$ cat src/rtl/button_debounce_pkg.sv
// Shared definitions for the push-button input path: long-press state
// encoding, board default timing constants and a counter-width helper.
package button_debounce_pkg;

    typedef enum logic [1:0] {
        RELEASED = 2'd0,
        PRESSED  = 2'd1,
        HELD     = 2'd2
    } btn_state_e;

    localparam int CLK_HZ          = 50_000_000;
    localparam int DEBOUNCE_CYCLES = 1_000_000;   // 20 ms at 50 MHz
    localparam int LONG_CYCLES     = 50_000_000;  // 1 s at 50 MHz

    // Counter width for a modulus of n; never returns 0 so degenerate
    // parameter values still give a legal vector.
    function automatic int cnt_width(input int n);
        return (n > 1) ? $clog2(n) : 1;
    endfunction

endpackage

$ cat src/rtl/button_debounce_if.sv
// Button pin in, debounced level / event strobes / press count out.
// master = downstream logic plus pin source, slave = the debouncer.
interface button_debounce_if;
    logic       btn_pin;
    logic       btn_level;
    logic       press_pulse;
    logic       release_pulse;
    logic       long_pulse;
    logic [7:0] press_count;

    modport master (
        output btn_pin,
        input  btn_level,
        input  press_pulse,
        input  release_pulse,
        input  long_pulse,
        input  press_count
    );

    modport slave (
        input  btn_pin,
        output btn_level,
        output press_pulse,
        output release_pulse,
        output long_pulse,
        output press_count
    );
endinterface

$ cat src/rtl/button_debounce_sync_2ff.sv
// Generic two-flop synchroniser for a single asynchronous input bit.
// Both stages clear to 0 under the synchronous active-low reset.
module sync_2ff (
    input  logic clk,
    input  logic rst_n,
    input  logic d,
    output logic q
);
    logic s1_q;
    logic s2_q;

    // Two back-to-back flops give metastability time to resolve.
    always_ff @(posedge clk) begin
        if (!rst_n) begin
            s1_q <= 1'b0;
            s2_q <= 1'b0;
        end else begin
            s1_q <= d;
            s2_q <= s1_q;
        end
    end

    assign q = s2_q;
endmodule

$ cat src/rtl/button_debounce.sv
// Push-button front end: synchronise, debounce, then report press,
// release and long-press strobes together with a wrapping press count.
module button_debounce
    import button_debounce_pkg::*;
#(
    parameter int DEBOUNCE_CYCLES = button_debounce_pkg::DEBOUNCE_CYCLES,
    parameter int LONG_CYCLES     = button_debounce_pkg::LONG_CYCLES
) (
    input  logic                     clk,
    input  logic                     rst_n,
    button_debounce_if.slave         bus
);
    localparam int DW = cnt_width(DEBOUNCE_CYCLES);
    localparam int LW = cnt_width(LONG_CYCLES);

    logic          btn_s;
    logic          level_q,   level_d;
    logic [DW-1:0] db_cnt_q,  db_cnt_d;
    logic          press_q,   press_d;
    logic          release_q, release_d;
    logic [7:0]    count_q,   count_d;
    logic          accept_rise;
    logic          accept_fall;

    btn_state_e    state_q;
    logic [LW-1:0] long_cnt_q;
    logic          long_q;

    sync_2ff u_sync (
        .clk   (clk),
        .rst_n (rst_n),
        .d     (bus.btn_pin),
        .q     (btn_s)
    );

    // Debounce counter runs only while the synchronised pin disagrees with
    // the accepted level; any agreement restarts it, so short glitches vanish.
    always_comb begin
        level_d     = level_q;
        db_cnt_d    = '0;
        accept_rise = 1'b0;
        accept_fall = 1'b0;
        if (btn_s != level_q) begin
            if (db_cnt_q == DW'(DEBOUNCE_CYCLES - 1)) begin
                level_d     = btn_s;
                accept_rise = btn_s;
                accept_fall = ~btn_s;
            end else begin
                db_cnt_d = db_cnt_q + 1'b1;
            end
        end
        press_d   = accept_rise;
        release_d = accept_fall;
        count_d   = count_q + {7'd0, accept_rise};
    end

    // Level, counter, strobes and press count all update on the accept edge.
    always_ff @(posedge clk) begin
        if (!rst_n) begin
            level_q   <= 1'b0;
            db_cnt_q  <= '0;
            press_q   <= 1'b0;
            release_q <= 1'b0;
            count_q   <= 8'd0;
        end else begin
            level_q   <= level_d;
            db_cnt_q  <= db_cnt_d;
            press_q   <= press_d;
            release_q <= release_d;
            count_q   <= count_d;
        end
    end

    // Long-press FSM; an accepted fall always wins over the threshold so a
    // release on the threshold edge never produces a long strobe.
    always_ff @(posedge clk) begin
        if (!rst_n) begin
            state_q    <= RELEASED;
            long_cnt_q <= '0;
            long_q     <= 1'b0;
        end else begin
            long_q <= 1'b0;
            case (state_q)
                RELEASED: begin
                    if (accept_rise) begin
                        state_q    <= PRESSED;
                        long_cnt_q <= '0;
                    end
                end
                PRESSED: begin
                    if (accept_fall) begin
                        state_q <= RELEASED;
                    end else if (long_cnt_q == LW'(LONG_CYCLES - 1)) begin
                        long_q  <= 1'b1;
                        state_q <= HELD;
                    end else begin
                        long_cnt_q <= long_cnt_q + 1'b1;
                    end
                end
                HELD: begin
                    if (accept_fall) begin
                        state_q <= RELEASED;
                    end
                end
                default: state_q <= RELEASED;
            endcase
        end
    end

    assign bus.btn_level     = level_q;
    assign bus.press_pulse   = press_q;
    assign bus.release_pulse = release_q;
    assign bus.long_pulse    = long_q;
    assign bus.press_count   = count_q;
endmodule

$ cat src/flat_wrapper.sv
// flat-port wrapper written by rule: the top's interface ports become plain ports
module button_debounce_flat import button_debounce_pkg::*;
#(
    parameter int DEBOUNCE_CYCLES = button_debounce_pkg::DEBOUNCE_CYCLES,
    parameter int LONG_CYCLES     = button_debounce_pkg::LONG_CYCLES
)
  (clk, rst_n, bus_btn_pin, bus_btn_level, bus_press_pulse, bus_release_pulse, bus_long_pulse, bus_press_count);
  button_debounce_if bus_i ();
  input  logic clk;
  input  logic rst_n;
  input wire logic [$bits(bus_i.btn_pin)-1:0] bus_btn_pin;
  output wire logic [$bits(bus_i.btn_level)-1:0] bus_btn_level;
  output wire logic [$bits(bus_i.press_pulse)-1:0] bus_press_pulse;
  output wire logic [$bits(bus_i.release_pulse)-1:0] bus_release_pulse;
  output wire logic [$bits(bus_i.long_pulse)-1:0] bus_long_pulse;
  output wire logic [$bits(bus_i.press_count)-1:0] bus_press_count;
  assign bus_i.btn_pin = bus_btn_pin;
  assign bus_btn_level = bus_i.btn_level;
  assign bus_press_pulse = bus_i.press_pulse;
  assign bus_release_pulse = bus_i.release_pulse;
  assign bus_long_pulse = bus_i.long_pulse;
  assign bus_press_count = bus_i.press_count;
  button_debounce #(.DEBOUNCE_CYCLES(DEBOUNCE_CYCLES), .LONG_CYCLES(LONG_CYCLES)) u_core (.clk(clk), .rst_n(rst_n), .bus(bus_i));
endmodule
$ cat config.mk
export PLATFORM = ihp-sg13g2
export DESIGN_NAME = button_debounce_flat
export DESIGN_NICKNAME = d
export VERILOG_FILES = /design/src/rtl/button_debounce_pkg.sv /design/src/rtl/button_debounce_if.sv /design/src/rtl/button_debounce_sync_2ff.sv /design/src/rtl/button_debounce.sv /design/src/flat_wrapper.sv
export SDC_FILE = /design/constraint.sdc
export NUM_CORES = 1
export LEC_CHECK = 0
export ABC_AREA = 1
export BUFFER_PORTS_ARGS = -buffer_cell sg13g2_buf_2
export CORE_MARGIN = 22
export CORE_UTILIZATION = 42
export DETAILED_ROUTE_END_ITERATION = 6
export PLACE_DENSITY = 0.71
export SLEW_MARGIN = 40
export SYNTH_ARGS = -nofsm -noshare
export SYNTH_HDL_FRONTEND = slang
export SYNTH_SLANG_ARGS = --single-unit
$ cat constraint.sdc
create_clock -name clk -period 1.65 [get_ports clk]
set_input_delay 0.165 -clock clk [delete_from_list [all_inputs] [get_ports clk]]
set_output_delay 0.165 -clock clk [all_outputs]
set_load 0.02 [all_outputs]
==> flow_metrics.py, run 1 <==
metrics = {
    "floorplan": {
        "die_h_um": 158.1,
        "fp-row-count": 30,
        "die_w_um": 158.1,
        "tap_cells": 0,
        "core_area_mm2": 0.01290,
        "start_util": 0.4238,
        "io_pins": 15,
        "die-area_mm2": 0.02499,
    },
    "synthesis": {
        "ys_seq_elements": 62,
        "avgSynthCellArea_um2": 15.10,
        "yosysTopAreaCellShare": 0.5556,
        "synthCells": 362,
        "yosysWarnings": 1,
        "ys_seq_area_frac": 0.5556,
        "synthDistinctLibCells": 24,
        "yosys-top-cells-area": "dfrbpq_1 56%, nor2_1 9.0%, nor3_1 7.8%",
        "synth_area_mm2": 0.005467,
        "yosysTopAreaCell": "dfrbpq_1",
    },
    "run_status": {
        "violations": "max-fanout violations",
        "status": "finished, violations left",
    },
    "sta": {
        "fin_skew_ps": 3.759,
        "finalCriticalPeriod_ps": 1584,
        "hold_viol": 0,
        "fanout_violations": 1,
        "fin_crit_sh": 0.9603,
        "relSlewSlack": 0.9044,
        "max_freq_mhz": 631.1,
        "setup_violations": 0,
        "rsz0062_at_grt": "yes",
        "maxSlewViolCount": 0,
        "tightest_slew_ps": 239.7,
    },
    "grt": {
        "use_metal4": 0,
        "metal3_usage": 0.07372,
        "antenna_found_initial": 0,
        "grt_max_degree": 17,
        "grt_pass1_vias": 2456,
        "use_metal2": 0.1323,
        "grt_overflow": 0,
        "track_usage": 0.04971,
        "grt_pass1_wl_mm": 14.08,
        "busiest_layer": "Metal2",
    },
    "drt": {
        "drt_iter0_markers": 128,
        "viasPerCell": 5.127,
        "wire_per_inst_um": 17.44,
        "drtPass1Iterations": 4,
        "drt_wl_total_mm": 8.686,
        "drc": 0,
        "wl_metal3_mm": 3.454,
        "vias": 2553,
        "wl_metal2_mm": 4.959,
        "antenna_left": 0,
        "wl_metal4_um": 273,
    },
    "worst_setup_path": {
        "crit_top_cell": "buf_1",
        "crit_buf_inv": 16,
        "crit_family": "buffers and inverters",
        "cp-startpoint": "u_core.db_cnt_q[1]",
        "cp_max_fo": 3,
        "cp_cell_sequence": "nand2_2 > buf_1 > buf_1 > buf_1 > buf_1 > buf_1 > buf_1 > buf_1 > buf_1 > buf_1 > buf_1 > buf_1 > buf_1 > buf_1 > buf_1 > inv_1 > nand2_1 > inv_1 > nor2_1 > nor3_1",
        "worst_setup_path_start_kind": "flip-flop",
        "r2r-end": "u_core.db_cnt_q[3]",
        "max_stage_delay_ps": 190,
        "r2r_cells": 20,
        "crit_required_ps": 1840,
        "slowest_stage": "dfrbpq_2",
        "r2r-start": "u_core.db_cnt_q[1]",
        "worst-setup-path-type": "reg2reg",
        "cp.depth": 20,
        "endpoint": "u_core.db_cnt_q[3]",
        "crit_arrival_ps": 1770,
        "critPathCaptureType": "flip-flop",
        "r2r_setup_slack_ps": 70,
    },
    "pwr": {
        "p_leak_nw": 406.7,
        "power_mw": 3.220,
        "ir_drop_v": 0.006614,
        "powerDensity_mw_per_mm2": 467.4,
    },
    "place": {
        "numPortBuffers": 14,
        "routabilityCongestion": 0.4531,
        "hpwl_mm": 6.235,
    },
    "final_layout": {
        "nNetsFinal": 501,
        "area_growth_pct": 25.99,
        "seq_area_mm2": 0.003043,
        "fillCellCount": 713,
        "final_util": 0.5339,
        "antenna_cells": 0,
        "drive_gt1_frac": 0.1586,
        "multi_input_area_mm2": 0.002156,
    },
    "clocking": {
        "ctsLongestPathBuffers": 2,
        "clock_sinks": 62,
        "insertion_delay_ps": 330,
        "clockRootBuffer": "buf_4",
        "cts_buffers": 17,
        "htree_levels": 4,
        "clkSlewWorstSetupHoldPaths_ps": 30,
        "cts_tree": "built",
    },
    "job": {
        "drv_cap": 0,
    },
    "hold_path": {
        "min_path_type": "in2reg",
        "whs_path_depth": 3,
    },
}
## worst register-to-register path: stages (launching register included)
cell	delay, ps
dfrbpq_2	190
nand2_2	60
buf_1	70
buf_1	60
buf_1	60
buf_1	60
buf_1	60
buf_1	70
buf_1	70
buf_1	70
buf_1	70
buf_1	70
buf_1	70
buf_1	60
buf_1	60
buf_1	70
inv_1	60
nand2_1	60
inv_1	50
nor2_1	40
nor3_1	90
## final cells by class
type                            count  share of cell area
Clock inverter                      2            0.001581
Tie cell                           62             0.06533
Multi-Input combinational cell    235              0.3130
Clock buffer                       17             0.05690
Inverter                           59             0.04847
Sequential cell                    62              0.4418
Timing Repair Buffer               61             0.07297
## where the power goes
part | switching [mW] | total (mW) | internal [mW]
Combinational | 0.0343 | 0.0413 | 0.00699
Sequential | 0.000579 | 2.04 | 2.04
Clock | 0.409 | 1.14 | 0.732
Total | 0.444 | 3.22 | 2.78
## worst min-delay path by stage
stage	from	endpoint	slack, ps
after CTS	rst_n	u_core.u_sync.q	40
after detailed placement	u_core.u_sync.s1_q	u_core.u_sync.q	250
after global placement	u_core.u_sync.s1_q	u_core.u_sync.q	240
after floorplan	u_core.u_sync.s1_q	u_core.u_sync.q	240
after global routing	rst_n	u_core.u_sync.q	40
final	rst_n	u_core.u_sync.q	40
## per-layer routing
metal | vias to the layer above | share of wire
Metal4 | 0 | 0.031
Metal1 | 1426 | -
Metal5 | - | 0
Metal3 | 45 | 0.40
Metal2 | 1082 | 0.57
## flip-flops by register name (all words and copies together), names as in the netlist
register                  cells
u_core.bus.long_pulse         1
u_core.bus.btn_level          1
u_core.state_q                2
u_core.db_cnt_q              20
u_core.long_cnt_q            26
u_core.bus.release_pulse      1
u_core.bus.press_count        8
u_core.bus.press_pulse        1
u_core.u_sync.s1_q            1
u_core.u_sync.q               1
## cells in the mapped netlist
library cell / n
inv_2: 3
and2_2: 2
a21oi_1: 13
nand2_1: 33
buf_2: 1
nor2_2: 2
xor2_1: 1
nor2b_1: 10
nor3_2: 7
nand4_1: 12
nor2_1: 68
and3_1: 2
dfrbpq_1: 62
nor3_1: 47
nor2b_2: 1
nor4_1: 3
nand3_1: 15
inv_1: 56
buf_1: 4
tiehi: 1
o21ai_1: 6
and2_1: 4
nand2b_1: 5
nand2_2: 4
## placed cells by master, fill, tap and decap left out, drive strengths merged
cell / count
a21oi: 13
and2: 6
and3: 2
buf: 77
dfrbpq: 62
dlygate4sd3: 1
inv: 61
nand2: 37
nand2b: 5
nand3: 15
nand4: 12
nor2: 70
nor2b: 11
nor3: 54
nor4: 3
o21ai: 6
tiehi: 62
xor2: 1
## through the flow
step	TNS [ps]	std cells	instance area [um^2]	setup WS (ps)	hold slack, ps
3_5_place_dp	0	447	6107	20.89	249.2
6_report	0	498	6887	65.57	42.21
2_1_floorplan	0	423	5910	205.2	238.8
3_3_place_gp	0	447	6107	42.95	244.0
5_1_grt	-544.3	498	6887	-68.92	37.35
4_1_cts	0	467	6526	6.155	36.09
## timing repair
action | in CTS | in global routing
setup buffers | 0 | 32
hold buffers | 1 | 0
gates resized for setup | 0 | 29
endpoints found under the setup margin | 0 | 32
hold endpoints to repair | 1 | 0
## logic make-up after synthesis
kind of cell / share of synthesized area
other: 0.001328
AND/OR/NAND/NOR: 0.3422
XOR/XNOR: 0.002655
AO/OA/AOI/OAI: 0.03153
flip-flops: 0.5556
buffers and inverters: 0.06671
Power figures use the tool's default switching activity.
==> inputs of run 2 (changes only) <==
--- a/config.mk
+++ b/config.mk
@@ -15,3 +15,4 @@
 export SYNTH_ARGS = -nofsm -noshare
 export SYNTH_HDL_FRONTEND = slang
+export SYNTH_HIERARCHICAL = 1
 export SYNTH_SLANG_ARGS = --single-unit
==> constraint.sdc (replaced) <==
create_clock -name clk -period 1.65 [get_ports clk]
set_input_delay 0.165 -clock clk [delete_from_list [all_inputs] [get_ports clk]]
set_output_delay 0.165 -clock clk [all_outputs]
set_load 0.1 [all_outputs]
==> flow_metrics.py, run 2 <==
metrics = {
    "place": {
        "dpl_cell_area_mm2": 0.006156,
        "hpwl_mm": 6.071,
        "numPortBuffers": 14,
        "routabilityCongestion": 0.4531,
    },
    "final_layout": {
        "largest_reg_flops": 26,
        "area_growth_pct": 32.80,
        "mostFrequentLayoutCell": "buf_1",
        "final_area_mm2": 0.007171,
        "drive_gt1_frac": 0.1920,
        "fillCellCount": 654,
        "antenna_cells": 0,
        "final_cell_mix": "69 x buf_1, 62 x tiehi, 58 x nor2_1",
        "regMostFlops": "u_core/long_cnt_q",
        "nNetsFinal": 529,
    },
    "synthesis": {
        "synthMostInstantiatedCell": "nor2_1",
        "avgSynthCellArea_um2": 15.21,
        "ys_seq_elements": 62,
        "yosysTopAreaCellShare": 0.5625,
        "synth_area_mm2": 0.005400,
        "ys_seq_area_frac": 0.5625,
        "ys_dominant_reg_cell": "dfrbpq_1",
        "synth_top_cells_by_count": "65 x nor2_1, 62 x dfrbpq_1, 58 x inv_1, 47 x nor3_1, 31 x nand2_1",
        "yosys-top-cells-area": "dfrbpq_1 56%, nor2_1 8.7%, nor3_1 7.9%",
        "yosysTopAreaCell": "dfrbpq_1",
        "synthCells": 355,
        "yosysWarnings": 5,
        "synthDistinctLibCells": 25,
    },
    "floorplan": {
        "io_pins": 15,
        "die_w_um": 157.4,
        "die-area_mm2": 0.02477,
        "fp-row-count": 29,
        "die_h_um": 157.4,
        "start_util": 0.4348,
        "core_area_mm2": 0.01242,
        "tap_cells": 0,
    },
    "worst_setup_path": {
        "crit_required_ps": 1850,
        "cp_max_fo": 2,
        "worst_setup_path_start_kind": "flip-flop",
        "crit_arrival_ps": 1930,
        "worst-setup-path-type": "reg2reg",
        "critPathCaptureType": "flip-flop",
    },
    "sta": {
        "fin_skew_ps": 7.219,
        "fin_crit_sh": 1.051,
        "maxSlewViolCount": 0,
        "hold_slack_ps": 51.76,
        "relSlewSlack": 0.9124,
        "worst_slack_ps": -83.39,
        "fanout_violations": 1,
        "finalCriticalPeriod_ps": 1733,
        "setup_violations": 6,
        "max_freq_mhz": 576.9,
        "rsz0062_at_grt": "yes",
        "tightest_slew_ps": 219.7,
        "hold_viol": 0,
    },
    "grt": {
        "antenna_found_initial": 0,
        "grt_overflow": 0,
        "grt_pass1_wl_mm": 13.56,
        "track_usage": 0.04838,
        "grt_pass1_vias": 2508,
        "grt_max_degree": 17,
    },
    "run_status": {
        "violations": "max-fanout violations, negative setup slack",
        "status": "finished, violations left",
    },
    "clocking": {
        "cts_tree": "built",
        "clkSlewWorstSetupHoldPaths_ps": 30,
        "htree_levels": 4,
        "clockRootBuffer": "buf_4",
        "cts_buffers": 17,
        "insertion_delay_ps": 330,
        "ctsLongestPathBuffers": 2,
        "clock_sinks": 62,
    },
    "drt": {
        "viasPerCell": 5.095,
        "drc": 0,
        "drt_wl_total_mm": 9.084,
        "antenna_left": 0,
        "drt_iter0_markers": 155,
        "vias": 2680,
        "drtPass1Iterations": 4,
        "wire_per_inst_um": 17.27,
    },
    "pwr": {
        "powerDensity_mw_per_mm2": 450.1,
        "p_leak_nw": 364.8,
        "ir_drop_v": 0.009928,
    },
    "job": {
        "drv_cap": 0,
    },
    "hold_path": {
        "min_path_type": "in2reg",
    },
}
-- run 2: cell types whose count changed after synthesis, moves of 3 or more --
cell and delta:
a21oi_1 -4, nand4_1 -6, nor2_1 -3, o21ai_1 +3
-- run 2: repair_timing --
| action | CTS | global route |
|---|---|---|
| pin swaps | 3 | 16 |
| resized for setup | 2 | 51 |
| hold buffers | 1 | 0 |
| endpoints found under the hold margin | 1 | 0 |
| gates cloned | 0 | 0 |
| setup endpoints to repair | 14 | 34 |
| setup buffers | 1 | 50 |
-- run 2: per-layer routing --
layer	vias up	global-route usage	routed length [um]
Metal1	1466	-	-
Metal2	1166	0.1217	5293
Metal3	48	0.07554	3556
Metal4	0	0.002079	234
Metal5	-	0	0
-- run 2: layout make-up --
class	instances	area [um^2]	share of cell area
tie cells	62	450.0	0.06275
multi-input cells	227	2148	0.2996
repair buffers	97	791.1	0.1103
clock buffers	17	391.9	0.05466
inverters	59	332.0	0.04631
clock inverters	2	10.89	0.001518
flip-flops and latches	62	3046	0.4248
-- run 2: cell families after synthesis --
| logic type | count (synthesis) | synth area share |
|---|---|---|
| compound gates | 20 | 0.03460 |
| buf+inv | 64 | 0.06687 |
| flops | 62 | 0.5625 |
| other cells | 2 | 0.002688 |
| simple gates | 207 | 0.3333 |
-- run 2: power breakdown --
group / internal (mW) / switching (mW)
Clock: 0.732 / 0.409
Sequential: 2.04 / 0.000798
Combinational: 0.0118 / 0.0363
-- run 2: final timing paths --
| kind | start | slack, ps | to | cells past startpoint |
|---|---|---|---|---|
| max | u_core/db_cnt_q[0] | -80 | u_core/db_cnt_q[1] | 21 |
| min | rst_n | 50 | u_core/bus.press_count[7] | 3 |
| max reg2reg | u_core/db_cnt_q[0] | -80 | u_core/db_cnt_q[1] | 21 |
| min reg2reg | u_core/u_sync/s1_q | 250 | u_core/u_sync/q | 2 |
-- run 2: worst max-delay path, stage by stage, from the launching register on --
cell and delay, ps:
dfrbpq_2 190, buf_1 60, buf_1 60, buf_1 70, buf_1 60, buf_1 60, buf_1 60, buf_1 70
buf_1 70, buf_1 70, buf_1 70, buf_1 70, buf_1 70, buf_1 70, buf_1 60, buf_1 60
buf_1 70, buf_1 80, buf_1 70, buf_2 80, nor2_1 50, nor3_1 90
-- run 2: through the flow --
stage                     setup TNS [ps]  cells  setup WS [ps]  utilization  total power, mW
after global routing               -3403    526         -207.9       0.5774            3.311
after global placement            -35.43    455         -17.57       0.4958            2.095
after CTS                              0    476          4.774       0.5313            3.234
after floorplan                        0    415          102.2            -            2.084
final                             -159.0    526         -83.39       0.5774            3.227
after detailed placement          -366.6    455         -65.71       0.4958            2.094
==> inputs of run 3 (changes only) <==
- CORE_ASPECT_RATIO: unset -> 1.5
==> flow_metrics.py, run 3 (synthesis gave the netlist of run 2 again) <==
metrics = {
    "run_status": {
        "status": "finished, violations left",
        "violations": "max-fanout violations, negative setup slack",
    },
    "floorplan": {
        "die_h_um": 182.9,
        "die-area_mm2": 0.02498,
        "tap_cells": 0,
        "die_w_um": 136.6,
        "start_util": 0.4306,
        "io_pins": 15,
        "fp-row-count": 36,
        "core_area_mm2": 0.01254,
    },
    "final_layout": {
        "nNetsFinal": 505,
        "drive_gt1_frac": 0.1972,
        "multi_input_area_mm2": 0.002146,
        "antenna_cells": 0,
        "seq_area_mm2": 0.003045,
        "final_area_mm2": 0.006980,
        "largest_reg_flops": 26,
        "final_cell_mix": "62 x nor2_1, 62 x tiehi, 58 x dfrbpq_1",
        "fillCellCount": 722,
        "regMostFlops": "u_core/long_cnt_q",
        "area_growth_pct": 29.27,
    },
    "worst_setup_path": {
        "critPathCaptureType": "flip-flop",
        "worst-setup-path-type": "reg2reg",
        "worst_setup_path_start_kind": "flip-flop",
        "cp_max_fo": 4,
        "crit_required_ps": 1860,
        "crit_arrival_ps": 1860,
    },
    "pwr": {
        "ir_drop_v": 0.004355,
        "p_leak_nw": 375.3,
        "powerDensity_mw_per_mm2": 462.7,
    },
    "sta": {
        "worst_slack_ps": -0.2642,
        "setup_tns_ps": -0.2642,
        "maxSlewViolCount": 0,
        "fanout_violations": 1,
        "hold_viol": 0,
        "fin_skew_ps": 9.870,
        "max_freq_mhz": 606.0,
        "tightest_slew_ps": 222.8,
        "finalCriticalPeriod_ps": 1650,
        "rsz0062_at_grt": "yes",
        "fin_crit_sh": 1.000,
        "relSlewSlack": 0.9111,
        "setup_violations": 1,
    },
    "drt": {
        "wl_metal2_mm": 5.431,
        "wl_metal4_um": 225,
        "drt_iter0_markers": 109,
        "drc": 0,
        "drtPass1Iterations": 4,
        "antenna_left": 0,
        "viasPerCell": 5.032,
        "vias": 2526,
        "wire_per_inst_um": 17.36,
        "drt_wl_total_mm": 8.715,
        "wl_metal3_mm": 3.058,
    },
    "clocking": {
        "cts_tree": "built",
        "clock_sinks": 62,
        "htree_levels": 4,
        "clkSlewWorstSetupHoldPaths_ps": 30,
        "cts_buffers": 17,
        "insertion_delay_ps": 330,
        "ctsLongestPathBuffers": 2,
        "clockRootBuffer": "buf_4",
    },
    "grt": {
        "grt_overflow": 0,
        "grt_pass1_wl_mm": 13.61,
        "antenna_found_initial": 0,
        "grt_max_degree": 17,
        "track_usage": 0.04870,
        "grt_pass1_vias": 2401,
    },
    "job": {
        "drv_cap": 0,
    },
    "hold_path": {
        "min_path_type": "in2reg",
    },
    "place": {
        "numPortBuffers": 14,
        "hpwl_mm": 6.315,
        "dpl_cell_area_mm2": 0.006145,
        "routabilityCongestion": 0.4531,
    },
}
run 3: cell count changes in the layout (fill, tap and decap cells not counted), sizes merged:
cell	change
buf	-24
run 3: per-stage QoR:
step | std cells | utilization | hold slack [ps] | total power, mW | worst slack, ps
global route | 502 | 0.5566 | 35.45 | 3.334 | -120.2
floorplan | 415 | - | 238.3 | 2.084 | 102.2
global placement | 454 | 0.4900 | 251.7 | 2.094 | 62.60
detailed placement | 454 | 0.4900 | 261.1 | 2.095 | 25.65
finish | 502 | 0.5566 | 57.12 | 3.230 | -0.2642
CTS | 474 | 0.5234 | 55.61 | 3.252 | 3.526
run 3: repair_timing:
action | 4_1_cts | 5_1_grt
gates resized for setup | 0 | 51
hold buffers | 1 | 0
setup endpoints to repair | 0 | 31
setup buffers | 0 | 29
hold endpoints to repair | 1 | 0
run 3: path summary, 6_finish.rpt:
path	from	endpoint	slack, ps	cells past startpoint
worst min-delay path	rst_n	u_core/bus.press_count[7]	60	3
worst max-delay path	u_core/db_cnt_q[0]	u_core/db_cnt_q[19]	-0.3	13
worst max register to register	u_core/db_cnt_q[0]	u_core/db_cnt_q[19]	-0.3	13
worst min register to register	u_core/u_sync/s1_q	u_core/u_sync/q	260	2
run 3: final cells by class:
class                      instances  share of cell area
clock buffer                      17             0.05615
multi-input combinational        227              0.3075
tie                               62             0.06447
timing repair buffer              73             0.08656
clock inverter                     2            0.001560
inverter                          59             0.04757
sequential                        62              0.4362
run 3: layer usage:
layer | track usage | vias up | share of wire
Metal5 | 0 | - | 0
Metal4 | 0 | 0 | 0.026
Metal3 | 0.06611 | 35 | 0.35
Metal2 | 0.1362 | 1063 | 0.62
Metal1 | - | 1428 | -
run 3: critical path: stages, from the launching register on:
cell and delay [ps]:
dfrbpq_2 190, nand2_2 70, nor3_2 110, nand4_1 130, buf_2 120, nor3_2 90
nand3_1 120, nor3_2 100, nand3_1 130, buf_2 110, nor3_2 150, nand2_2 90
nand2b_2 30, nor2b_2 90
run 3: power by group:
| part | internal [mW] | switching [mW] |
|---|---|---|
| clock network | 0.732 | 0.417 |
| registers | 2.04 | 0.00100 |
| logic | 0.00815 | 0.0343 |
